[src/rtl/nibble_word_packer.sv]
// nibble_word_packer: packs NIBBLES 4-bit DO nibbles MSB-first into a word offered on a valid/ready port
// Ports:
//   clka, RESTART_N          clock, asynchronous active-low reset
//   DO, DO_VLD               incoming nibble and its qualifier
//   FLUSH                    emit the partial word, zero-padded in its low slots
//   CLR_OVF                  clear sticky OVF (a drop on the same edge wins)
//   WORD, WORD_CNT, WORD_PAR output word, real-nibble count, XOR of WORD bits
//   WORD_VLD, WORD_RDY       output handshake
//   OVF                      sticky: a nibble was dropped while a word was held
module nibble_word_packer #(
  parameter int NIBBLES = 4,
  parameter int CW = $clog2(NIBBLES + 1)
) (
  input  logic                 clka,
  input  logic                 RESTART_N,
  input  logic [3:0]           DO,
  input  logic                 DO_VLD,
  input  logic                 FLUSH,
  input  logic                 CLR_OVF,
  output logic [4*NIBBLES-1:0] WORD,
  output logic [CW-1:0]        WORD_CNT,
  output logic                 WORD_PAR,
  output logic                 WORD_VLD,
  input  logic                 WORD_RDY,
  output logic                 OVF
);
  localparam int W = 4 * NIBBLES;
  typedef enum logic [1:0] {A_EMPTY, A_FILL, A_FULL} state_t;
  state_t state_q, state_d;
  logic [W-1:0] asm_q, asm_d, asm_n, word_q, word_d;
  logic [CW-1:0] cnt_q, cnt_d, cnt_n, wcnt_q, wcnt_d;
  logic vld_q, vld_d, par_q, par_d, ovf_q, ovf_d;
  logic full, cap, done, free, drain, load;
  always_comb begin
    full = state_q == A_FULL;
    drain = vld_q & WORD_RDY;
    free = !vld_q | WORD_RDY;
    cap = DO_VLD & !full;
    asm_n = asm_q;
    for (int i = 0; i < NIBBLES; i++)
      if (cap && cnt_q == CW'(i)) asm_n[W-1-4*i -: 4] = DO;
    cnt_n = cnt_q + CW'(cap);
    // a nibble on the FLUSH edge is included first; FLUSH with nothing captured is a no-op
    done = !full & ((cnt_n == CW'(NIBBLES)) | (FLUSH & (cnt_n != '0)));
    // output loads either a just-completed word or the word held in A_FULL
    load = (done & free) | (full & drain);
    word_d = load ? (full ? asm_q : asm_n) : word_q;
    wcnt_d = load ? (full ? cnt_q : cnt_n) : wcnt_q;
    par_d = load ? ^word_d : par_q;
    vld_d = load | (vld_q & !WORD_RDY);
    state_d = load ? A_EMPTY : (full | done) ? A_FULL : (cnt_n == '0) ? A_EMPTY : A_FILL;
    asm_d = load ? '0 : asm_n;
    cnt_d = load ? '0 : cnt_n;
    ovf_d = (DO_VLD & full) | (ovf_q & !CLR_OVF);
  end
  always_ff @(posedge clka or negedge RESTART_N) begin
    if (!RESTART_N) begin
      state_q <= A_EMPTY;
      asm_q <= '0;
      cnt_q <= '0;
      word_q <= '0;
      wcnt_q <= '0;
      par_q <= 1'b0;
      vld_q <= 1'b0;
      ovf_q <= 1'b0;
    end else begin
      state_q <= state_d;
      asm_q <= asm_d;
      cnt_q <= cnt_d;
      word_q <= word_d;
      wcnt_q <= wcnt_d;
      par_q <= par_d;
      vld_q <= vld_d;
      ovf_q <= ovf_d;
    end
  end
  assign WORD = word_q;
  assign WORD_CNT = wcnt_q;
  assign WORD_PAR = par_q;
  assign WORD_VLD = vld_q;
  assign OVF = ovf_q;
endmodule

[config.mk]
export PLATFORM = asap7
export DESIGN_NAME = nibble_word_packer
export DESIGN_NICKNAME = d
export VERILOG_FILES = /design/src/rtl/nibble_word_packer.sv
export SDC_FILE = /design/constraint.sdc
export NUM_CORES = 1
export LEC_CHECK = 0
export ABC_CLOCK_PERIOD_IN_PS = 430
export BUFFER_PORTS_ARGS = -buffer_cell BUFx2_ASAP7_75t_R
export CORE_MARGIN = 2
export CORE_UTILIZATION = 55
export CORNER = TC
export CTS_BUF_LIST = BUFx8_ASAP7_75t_R
export DETAILED_ROUTE_END_ITERATION = 12
export GPL_TIMING_DRIVEN = 1
export PLACE_DENSITY = 0.89
export SLEW_MARGIN = 25
export SYNTH_ARGS = -nofsm -noshare
export SYNTH_HDL_FRONTEND = slang
export SYNTH_SLANG_ARGS = --single-unit
[constraint.sdc]
# times in ps, capacitances in fF
create_clock -name clka -period 430 [get_ports clka]
set_clock_uncertainty 10 [all_clocks]
set_input_delay 21.5 -clock clka [delete_from_list [all_inputs] [get_ports clka]]
set_output_delay 21.5 -clock clka [all_outputs]
set_load 2 [all_outputs]
==> results of run 1 <==
[layout make-up]
cell class                      count  area [um^2]  share of cell area
Clock buffer                        6        1.050             0.02215
Clock inverter                      2       0.1312            0.002769
Inverter                           30        1.327             0.02800
Multi-Input combinational cell    184        21.88              0.4618
Sequential cell                    43        16.30              0.3440
Tap cell                           62        1.808             0.03815
Tie cell                           43        1.881             0.03969
Timing Repair Buffer               40        3.003             0.06338
[registers in the layout, summed over array words and instances (netlist names)]
signal    count
WORD         16
asm_q        16
WORD_CNT      3
cnt_q         3
state_q       2
OVF           1
WORD_PAR      1
WORD_VLD      1
[synthesized netlist by cell type]
cell type,instances,share of area
INVx2,1,0.0014
OA21x2,4,0.0099
OR2x6,1,0.0043
AO32x1,1,0.0028
XNOR2x2,4,0.016
BUFx3,2,0.0043
BUFx2,7,0.012
AND4x1,2,0.0050
AO31x2,8,0.045
NAND2x2,1,0.0035
TIEHIx1,1,0.0011
BUFx6f,2,0.0071
XNOR2x1,4,0.017
AO21x2,2,0.0050
AOI21x1,2,0.0057
XOR2x2,8,0.031
AO21x1,22,0.047
XOR2x1,1,0.0043
OA31x2,8,0.043
NOR2x1,13,0.028
INVx1,29,0.031
OR3x1,8,0.017
NAND2x1,12,0.026
OR2x2,2,0.0043
OA211x2,16,0.045
AO221x2,1,0.0039
BUFx12f,1,0.0064
AND3x1,3,0.0064
DFFASRHQNx1,43,0.40
AOI211x1,8,0.034
AND2x2,44,0.094
AO211x2,2,0.011
OAI21x1,6,0.017
NAND3x2,1,0.0071
BUFx4f,3,0.0085
[cell families (layout without fill, tap and decap cells)]
family | count (synthesis) | after routing | synth area share
other cells | 1 | 43 | 0.001063
xor+xnor | 17 | 17 | 0.06804
compound gates | 80 | 80 | 0.2697
flops | 43 | 43 | 0.3962
buf+inv | 45 | 78 | 0.07087
simple gates | 87 | 87 | 0.1942
[path summary, 6_finish.rpt]
path	from	endpoint	slack, ps	cells after the start
max in group asynchronous	RESTART_N	asm_q[2]$_DFF_PN0_	375	1
max reg2reg	cnt_q[1]$_DFF_PN0_	WORD_PAR$_DFFE_PN0P_	15	9
min	RESTART_N	WORD[15]$_DFF_PN0_	-3	1
min in group clka	WORD_RDY	WORD_VLD$_DFF_PN0_	8	4
min reg2reg	WORD_CNT[1]$_DFFE_PN0P_	WORD_CNT[1]$_DFFE_PN0P_	60	2
max	cnt_q[1]$_DFF_PN0_	WORD_PAR$_DFFE_PN0P_	15	9
[metal layers]
layer | track usage | share of wire
M7 | 0 | 0
M6 | 0 | 0
M5 | 0.02100 | 0.043
M4 | 0.01757 | 0.089
M3 | 0.1236 | 0.52
M2 | 0.1201 | 0.34
[power groups by stage]
stage	Clock, mW	Sequential [mW]	Combinational (mW)
3_5_place_dp	0	0.184	0.511
3_3_place_gp	0	0.183	0.501
4_1_cts	0.0898	0.182	0.515
5_1_grt	0.0939	0.184	0.537
2_1_floorplan	0	0.181	0.459
6_report	0.0895	0.182	0.514
[layout by cell type, fill, tap and decap left out, types with 3 or more instances in the layout]
master,Yosys,final
OA31x2,8,8
AO31x2,8,8
AOI211x1,8,8
BUFx8,0,6
OA211x2,16,16
BUFx3,2,6
OR3x1,8,8
NOR2x1,13,13
XNOR2x1,4,4
NAND2x1,12,12
DFFASRHQNx1,43,43
INVx1,29,29
XNOR2x2,4,4
OA21x2,4,4
AND3x1,3,3
AO21x1,22,22
TIEHIx1,1,43
XOR2x2,8,8
AND2x2,44,44
BUFx2,7,34
OAI21x1,6,6
[critical path: stages (launching register included)]
cell and delay (ps):
DFFASRHQNx1 85, OR2x6 39, OR3x1 30, AO21x2 30
NAND3x2 49, OA31x2 53, XOR2x1 25, XNOR2x1 27
XNOR2x1 25, OA21x2 23
==> flow_summary.toml, run 1 <==
[timing]
setup-violations-final = 0
timing.setup.tns_ps = 0
post_layout_minimum_cycle_time_ps = 414.6
report.final.hold_viol_count = 9
timing_max_transition_violations_final = 0
fmax_mhz = 2412
relSlewSlack = 0.4062
rsz0062_at_grt = "false"
finalCritPeriodShare = 0.9642
worstMarginPinSlew_ps = 190.0
finalHoldWorstSlack_ps = -2.816
setup_ws_final_ps = 15.41

[synthesis]
mappedNetlistArea_um2 = 41.15
syn-mean-instance-area_um2 = 0.1507
yosys_warnings = 1
sequential_to_total_area_share_from_yosys_stat = 0.3962
synth.distinct_cells = 35
ys_seq_elements = 43
synthCells = 273

[cells_and_area]
diodes = 0
final_cells = 410
layout-drive-gt1-share = 0.4339
syn_to_final_growth_pct = 15.17
post-route-util = 0.6594
filler_cell_count = 369
layout.cell_area.non_filler_um2 = 47.39
finish.net_count = 357

[clock_network]
clock_tree.root_cell = "BUFx8"
cts.sink_count = 43
clock_transition_at_the_registers_of_the_reported_paths_ps = 17
hold_buffers = 3
post_cts_resize_count = 0
cts_tree = "built"
clk_latency_ps = 49
postCtsSetupBuffers = 0
h_tree_depth_reported_by_cts = 2
max_root_sink_buffers = 2
cts-buffers-inserted = 5

[place]
placed_cell_count = 399
buffer_ports.inserted = 31
place_hpwl_um = 573.9
post_place_instance_area_um2 = 45.99
place_ws_ps = 18.90
gpl.final_weighted_congestion = 0.5949

[worst_setup_path]
worstSetupEndpointType = "flop"
critical_path_arrival_ps = 436
crit_path_max_fanout = 22
cp-start-kind = "flop"
timing.setup.critical_path_class = "flop to flop"
worst_ep_required_time_ps = 451

[route]
routed_via_density = 6.471
vias = 2653
detailroute.wirelength.m4_um = 68
route.final.wire_length_um = 763
avgRoutedWirePerCell_um = 1.861
antenna_left = 0
wirelength_m2_um = 261
1st_iter_drt_viols = 130
first_pass_iters = 4
drt_drc_violations_left = 0
detailroute.wirelength.m3_um = 399

[power_and_ir_drop]
total_power_mw = 0.7849
power.ir.vdd_worst_v = 0.005267
power-per-cell-area_nw_per_um2 = 16560
clock_power_share = 0.114
switching_power_mw = 0.3164
p_seq_frac = 0.232
power.share.switching = 0.4031
intPower_mw = 0.4685
logic_gate_share_of_total_power = 0.654
power.leakage_nw = 33.21

[die]
fp.dieW_um = 12.65
die_h_um = 12.65
initial_core_utilization = 0.5725
floorplan.die_area_um2 = 160.0
coreArea_um2 = 71.86
core.rowCount = 31
io_pins = 32

[grt]
first_global_vias = 2603
largest_net_degree_at_the_start_of_global_routing = 44
groute.usage.overall = 0.05820
global_route_wire_length_before_repair_mm = 1.250
congestion_overflow_gr = 0

[hold_path]
hp-class = "primary input to asynchronous set/reset pin"

[outcome]
failed_checks = "hold timing"
outcome = "finished with violations"

[job]
max_cap_violations = 0
Power figures use the tool's default switching activity.
==> run 2: changes to the inputs <==
Settings changed: ABC_CLOCK_PERIOD_IN_PS 430 to unset, CTS_BUF_LIST BUFx8_ASAP7_75t_R to unset.
==> flow_summary.toml, run 2 (synthesis results as in run 1) <==
[clock_network]
post_cts_resize_count = 0
cts_tree = "built"
clk_latency_ps = 56
cts.sink_count = 43
max_root_sink_buffers = 2
h_tree_depth_reported_by_cts = 2
clock_tree.root_cell = "BUFx2"
clock_transition_at_the_registers_of_the_reported_paths_ps = 40
cts-buffers-inserted = 5

[cells_and_area]
filler_cell_count = 374
layout-drive-gt1-share = 0.4497
mostFrequentLayoutCells = "BUFx2 (46), AND2x2 (44), DFFASRHQNx1 (43), TIEHIx1 (43), INVx1 (29)"
finish.net_count = 367
diodes = 0
sequential_cell_area_um2 = 16.30
mostFrequentLayoutCell = "BUFx2"
area_of_the_multi_input_gates_um2 = 21.88
syn_to_final_growth_pct = 16.16

[worst_setup_path]
slowest_stage = "DFFASRHQNx1"
max_stage_delay_ps = 72
worst_ep_required_time_ps = 460
timing.setup.critical_path_class = "flop to flop"
crit_path_max_fanout = 22
critical_path_arrival_ps = 437
cp_common_cell = "XNOR2x1"
cp_cell_sequence = "BUFx3, NAND2x1, OR3x1, AO21x2, NAND3x2, OA31x2, XOR2x1, XNOR2x1, XNOR2x1, OA21x2"
worstSetupEndpointType = "flop"
cp-start-kind = "flop"

[route]
routed_via_density = 6.467
drt_drc_violations_left = 0
route.final.wire_length_um = 780
1st_iter_drt_viols = 84
antenna_left = 0
vias = 2716
avgRoutedWirePerCell_um = 1.857
first_pass_iters = 2

[timing]
post_layout_minimum_cycle_time_ps = 407.7
timing_max_transition_violations_final = 0
relSlewSlack = 0.4002
rsz0062_at_grt = "false"
finalHoldWorstSlack_ps = -0.1538
timing.setup.tns_ps = 0
finalCritPeriodShare = 0.9482
setup_ws_final_ps = 22.29
worstMarginPinSlew_ps = 191.9
fmax_mhz = 2453
report.final.hold_viol_count = 1
setup-violations-final = 0

[grt]
groute.usage.overall = 0.05846
largest_net_degree_at_the_start_of_global_routing = 44
global_route_wire_length_before_repair_mm = 1.255
congestion_overflow_gr = 0
first_global_vias = 2644

[die]
core.rowCount = 31
die_h_um = 12.65
fp.dieW_um = 12.65
coreArea_um2 = 71.86
initial_core_utilization = 0.5725
floorplan.die_area_um2 = 160.0
io_pins = 32

[outcome]
outcome = "finished with violations"
failed_checks = "hold timing"

[place]
buffer_ports.inserted = 31
gpl.final_weighted_congestion = 0.5949
place_ws_ps = 18.90
place_hpwl_um = 573.9

[power_and_ir_drop]
power-per-cell-area_nw_per_um2 = 16130
total_power_mw = 0.7708
power.leakage_nw = 33.58
power.ir.vdd_worst_v = 0.005065

[hold_path]
hp-class = "primary input to asynchronous set/reset pin"

[job]
max_cap_violations = 0
## run 2: stage by stage
| stage | area, um^2 | std cells | utilization |
|---|---|---|---|
| finish | 47.79 | 420 | 0.6650 |
| global route | 47.79 | 420 | 0.6650 |
| CTS | 47.53 | 417 | 0.6614 |
| detailed placement | 45.99 | 399 | 0.6399 |
| global placement | 45.99 | 399 | 0.6399 |
| floorplan | 42.98 | 315 | - |
## run 2: layout make-up
class	instances	area share
tie cells	43	0.03935
clock buffers	7	0.01556
well taps	62	0.03783
clock inverters	1	0.001525
flip-flops and latches	43	0.3411
multi-input cells	184	0.4579
repair buffers	50	0.07901
inverters	30	0.02776
## run 2: layer usage
| metal | vias up | global-route usage | routed length [um] |
|---|---|---|---|
| M7 | - | 0 | 4 |
| M6 | 2 | 0 | 0 |
| M5 | 2 | 0.01800 | 31 |
| M4 | 34 | 0.01805 | 72 |
| M3 | 140 | 0.1251 | 404 |
| M2 | 1507 | 0.1219 | 267 |
| M1 | 1031 | - | - |
## run 2: final timing paths
kind	start	endpoint	slack (ps)	depth (start not counted)
min in group clka	DO[3]	asm_q[3]$_DFF_PN0_	7	4
worst min register to register	WORD_CNT[2]$_DFFE_PN0P_	WORD_CNT[2]$_DFFE_PN0P_	58	2
worst max register to register	cnt_q[0]$_DFF_PN0_	WORD_PAR$_DFFE_PN0P_	22	10
max in group asynchronous	RESTART_N	asm_q[1]$_DFF_PN0_	367	2
worst max-delay path	cnt_q[0]$_DFF_PN0_	WORD_PAR$_DFFE_PN0P_	22	10
worst min-delay path	RESTART_N	WORD_CNT[0]$_DFFE_PN0P_	-0.2	2
## run 2: where the power goes
| part | internal [mW] | total (mW) | switching (mW) |
|---|---|---|---|
| combinational | 0.271 | 0.523 | 0.252 |
| clock | 0.0303 | 0.0693 | 0.0390 |
| sequential | 0.152 | 0.178 | 0.0262 |
## run 2: timing repair
action                     in CTS  in global routing
setup endpoints to repair       0                  1
setup buffers                   0                  3
hold endpoints to repair       50                  0
hold buffers                   10                  0
## run 2: worst max-delay path: cells and delay by family (launching register included)
kind | cells | cell delay, ps
AO/OA/AOI/OAI | 3 | 106
XOR/XNOR | 3 | 76
buffers and inverters | 1 | 29
flip-flops | 1 | 72
AND/OR/NAND/NOR | 3 | 92
==> run 3: changes to the inputs <==
--- a/config.mk
+++ b/config.mk
@@ -7,2 +7,3 @@
 export LEC_CHECK = 0
+export ABC_AREA = 1
 export BUFFER_PORTS_ARGS = -buffer_cell BUFx2_ASAP7_75t_R
--- a/constraint.sdc
+++ b/constraint.sdc
@@ -5,2 +5,2 @@
 set_output_delay 21.5 -clock clka [all_outputs]
-set_load 2 [all_outputs]
+set_load 0.5 [all_outputs]
==> flow_summary.toml, run 3 <==
[clock_network]
cts_tree = "built"
cts-buffers-inserted = 5
clock_tree.root_cell = "BUFx2"
cts.sink_count = 43
h_tree_depth_reported_by_cts = 2
clk_latency_ps = 55
clock_transition_at_the_registers_of_the_reported_paths_ps = 40
max_root_sink_buffers = 2

[worst_setup_path]
crit_path_max_fanout = 7
worstSetupEndpointType = "flop"
cp-start-kind = "flop"
r2r_cells = 15
critical_path_arrival_ps = 478
timing.setup.critical_path_class = "flop to flop"
worst_ep_required_time_ps = 458

[cells_and_area]
layout-drive-gt1-share = 0.3398
finish.net_count = 368
final_cells = 417
mostFrequentLayoutCells = "NOR2x1 (47), BUFx2 (47), INVx1 (44), DFFASRHQNx1 (43), TIEHIx1 (43)"
layout.cell_area.non_filler_um2 = 44.83
diodes = 0
syn_to_final_growth_pct = 25.82

[die]
io_pins = 32
initial_core_utilization = 0.5694
fp.dieW_um = 12.05
core.rowCount = 29
floorplan.die_area_um2 = 145.2
die_h_um = 12.05
coreArea_um2 = 62.58

[hold_path]
hp-class = "primary input to asynchronous set/reset pin"

[timing]
timing.setup.tns_ps = -19.99
post_layout_minimum_cycle_time_ps = 450.0
setup_ws_final_ps = -19.99
relSlewSlack = 0.4125
report.final.hold_viol_count = 0
worstMarginPinSlew_ps = 188.0
timing_max_transition_violations_final = 0
setup-violations-final = 1
rsz0062_at_grt = "true"
fmax_mhz = 2222
finalHoldWorstSlack_ps = 0.9910
finalCritPeriodShare = 1.046

[synthesis]
post_synth_main_area_contributors = "DFFASRHQNx1 (46%), NOR2x1 (12%), AOI21x1 (6.5%)"
mappedNetlistArea_um2 = 35.63
netlist.top_cell.by_area = "DFFASRHQNx1"
library_cell_with_the_highest_instance_count_after_synthesis = "NOR2x1"
sequential_to_total_area_share_from_yosys_stat = 0.4574
syn-mean-instance-area_um2 = 0.1443
yosysTopAreaCellShare = 0.4574
synthTopCellsByCount = "NOR2x1 (48), INVx1 (44), DFFASRHQNx1 (43)"
yosys_most_used_dff = "DFFASRHQNx1"
ys_seq_elements = 43
async_flop_share = 1.000
synthCells = 247
yosys_warnings = 1
synth.distinct_cells = 26

[route]
1st_iter_drt_viols = 50
antenna_left = 0
drt_drc_violations_left = 0
first_pass_iters = 3
route.final.wire_length_um = 649
avgRoutedWirePerCell_um = 1.556
routed_via_density = 5.664
vias = 2362

[place]
place_hpwl_um = 489
gpl.final_weighted_congestion = 0.5504
post_place_instance_area_um2 = 43.00
placed_cell_count = 396
place_ws_ps = -13.54
buffer_ports.inserted = 31

[grt]
largest_net_degree_at_the_start_of_global_routing = 44
global_route_wire_length_before_repair_mm = 1.094
groute.usage.overall = 0.05643
first_global_vias = 2247
congestion_overflow_gr = 0

[outcome]
outcome = "finished with violations"
failed_checks = "setup timing"

[power_and_ir_drop]
power.leakage_nw = 30.78
power-per-cell-area_nw_per_um2 = 19690
power.ir.vdd_worst_v = 0.006220

[job]
max_cap_violations = 0
[run 3: cell count changes after synthesis, moves of 7 or more]
cell,change
OR3x1,-8
NOR2x1,+35
INVx1,+15
OA211x2,-16
AOI211x1,-7
AND2x2,-38
AO31x2,-8
AOI21x1,+18
OA21x2,+8
OA31x2,-8
AO21x1,-12
NOR2x2,+7
[run 3: what timing repair did]
| action | CTS | global route |
|---|---|---|
| setup buffers | 0 | 2 |
| pin swaps | 0 | 4 |
| hold buffers | 9 | 1 |
| cloned | 0 | 1 |
| endpoints found under the hold margin | 46 | 2 |
| gates resized for setup | 0 | 4 |
| endpoints found under the setup margin | 1 | 1 |
[run 3: area by class of cell]
class | count | area [um^2]
fill | 334 | 17.74
sequential | 43 | 16.30
multi-input combinational | 148 | 16.26
timing repair buffer | 72 | 5.992
inverter | 45 | 1.983
tie | 43 | 1.881
tap | 58 | 1.691
clock buffer | 7 | 0.6415
clock inverter | 1 | 0.08748
[run 3: metrics by stage]
step	power [mW]	utilization
after floorplan	0.7102	-
after global placement	0.7945	0.6871
after detailed placement	0.8041	0.6871
after CTS	0.8691	0.7092
after global routing	0.9183	0.7164
final	0.8828	0.7164
[run 3: logic make-up (layout without fill, tap and decap cells)]
kind of cell,after synthesis,after routing,synth area share
XOR/XNOR,17,17,0.07856
other,1,43,0.001227
buffers and inverters,55,125,0.08674
AO/OA/AOI/OAI,48,48,0.1465
flip-flops,43,43,0.4574
AND/OR/NAND/NOR,83,83,0.2295
[run 3: final timing paths]
| check | start | end | slack [ps] |
|---|---|---|---|
| min reg2reg | WORD_CNT[0]$_DFFE_PN0P_ | WORD_CNT[0]$_DFFE_PN0P_ | 58 |
| max | state_q[0]$_DFF_PN0_ | WORD_PAR$_DFFE_PN0P_ | -20 |
| max in group asynchronous | RESTART_N | cnt_q[1]$_DFF_PN0_ | 368 |
| max reg2reg | state_q[0]$_DFF_PN0_ | WORD_PAR$_DFFE_PN0P_ | -20 |
| min in group clka | DO[0] | asm_q[12]$_DFF_PN0_ | 4 |
| min | RESTART_N | WORD[4]$_DFF_PN0_ | 1 |
[run 3: critical path: stages, from the launching register on]
cell and delay, ps:
DFFASRHQNx1 79, INVx2 13, OAI21x1 16, XOR2x2 43, OAI21x1 15, NOR2x1 17
AOI21x1 21, NAND3x2 31, BUFx6f 29, NOR2x1 14, NOR2x1 16, XOR2x2 30
XOR2x2 30, XOR2x1 28, XOR2x1 26, OAI21x1 13
[run 3: layer usage]
metal  wire length, um  vias up  GRT usage
M1                   -      912          -
M2                 237     1276     0.1272
M3                 332      155     0.1156
M4                  65       19    0.01619
M5                  13        0    0.01413
M6                   0        0          0
M7                   0        -          0
[run 3: power by group]
part,switching [mW],internal (mW),total (mW)
Sequential,0.0199,0.166,0.186
Clock,0.0390,0.0250,0.0640
Combinational,0.328,0.305,0.633
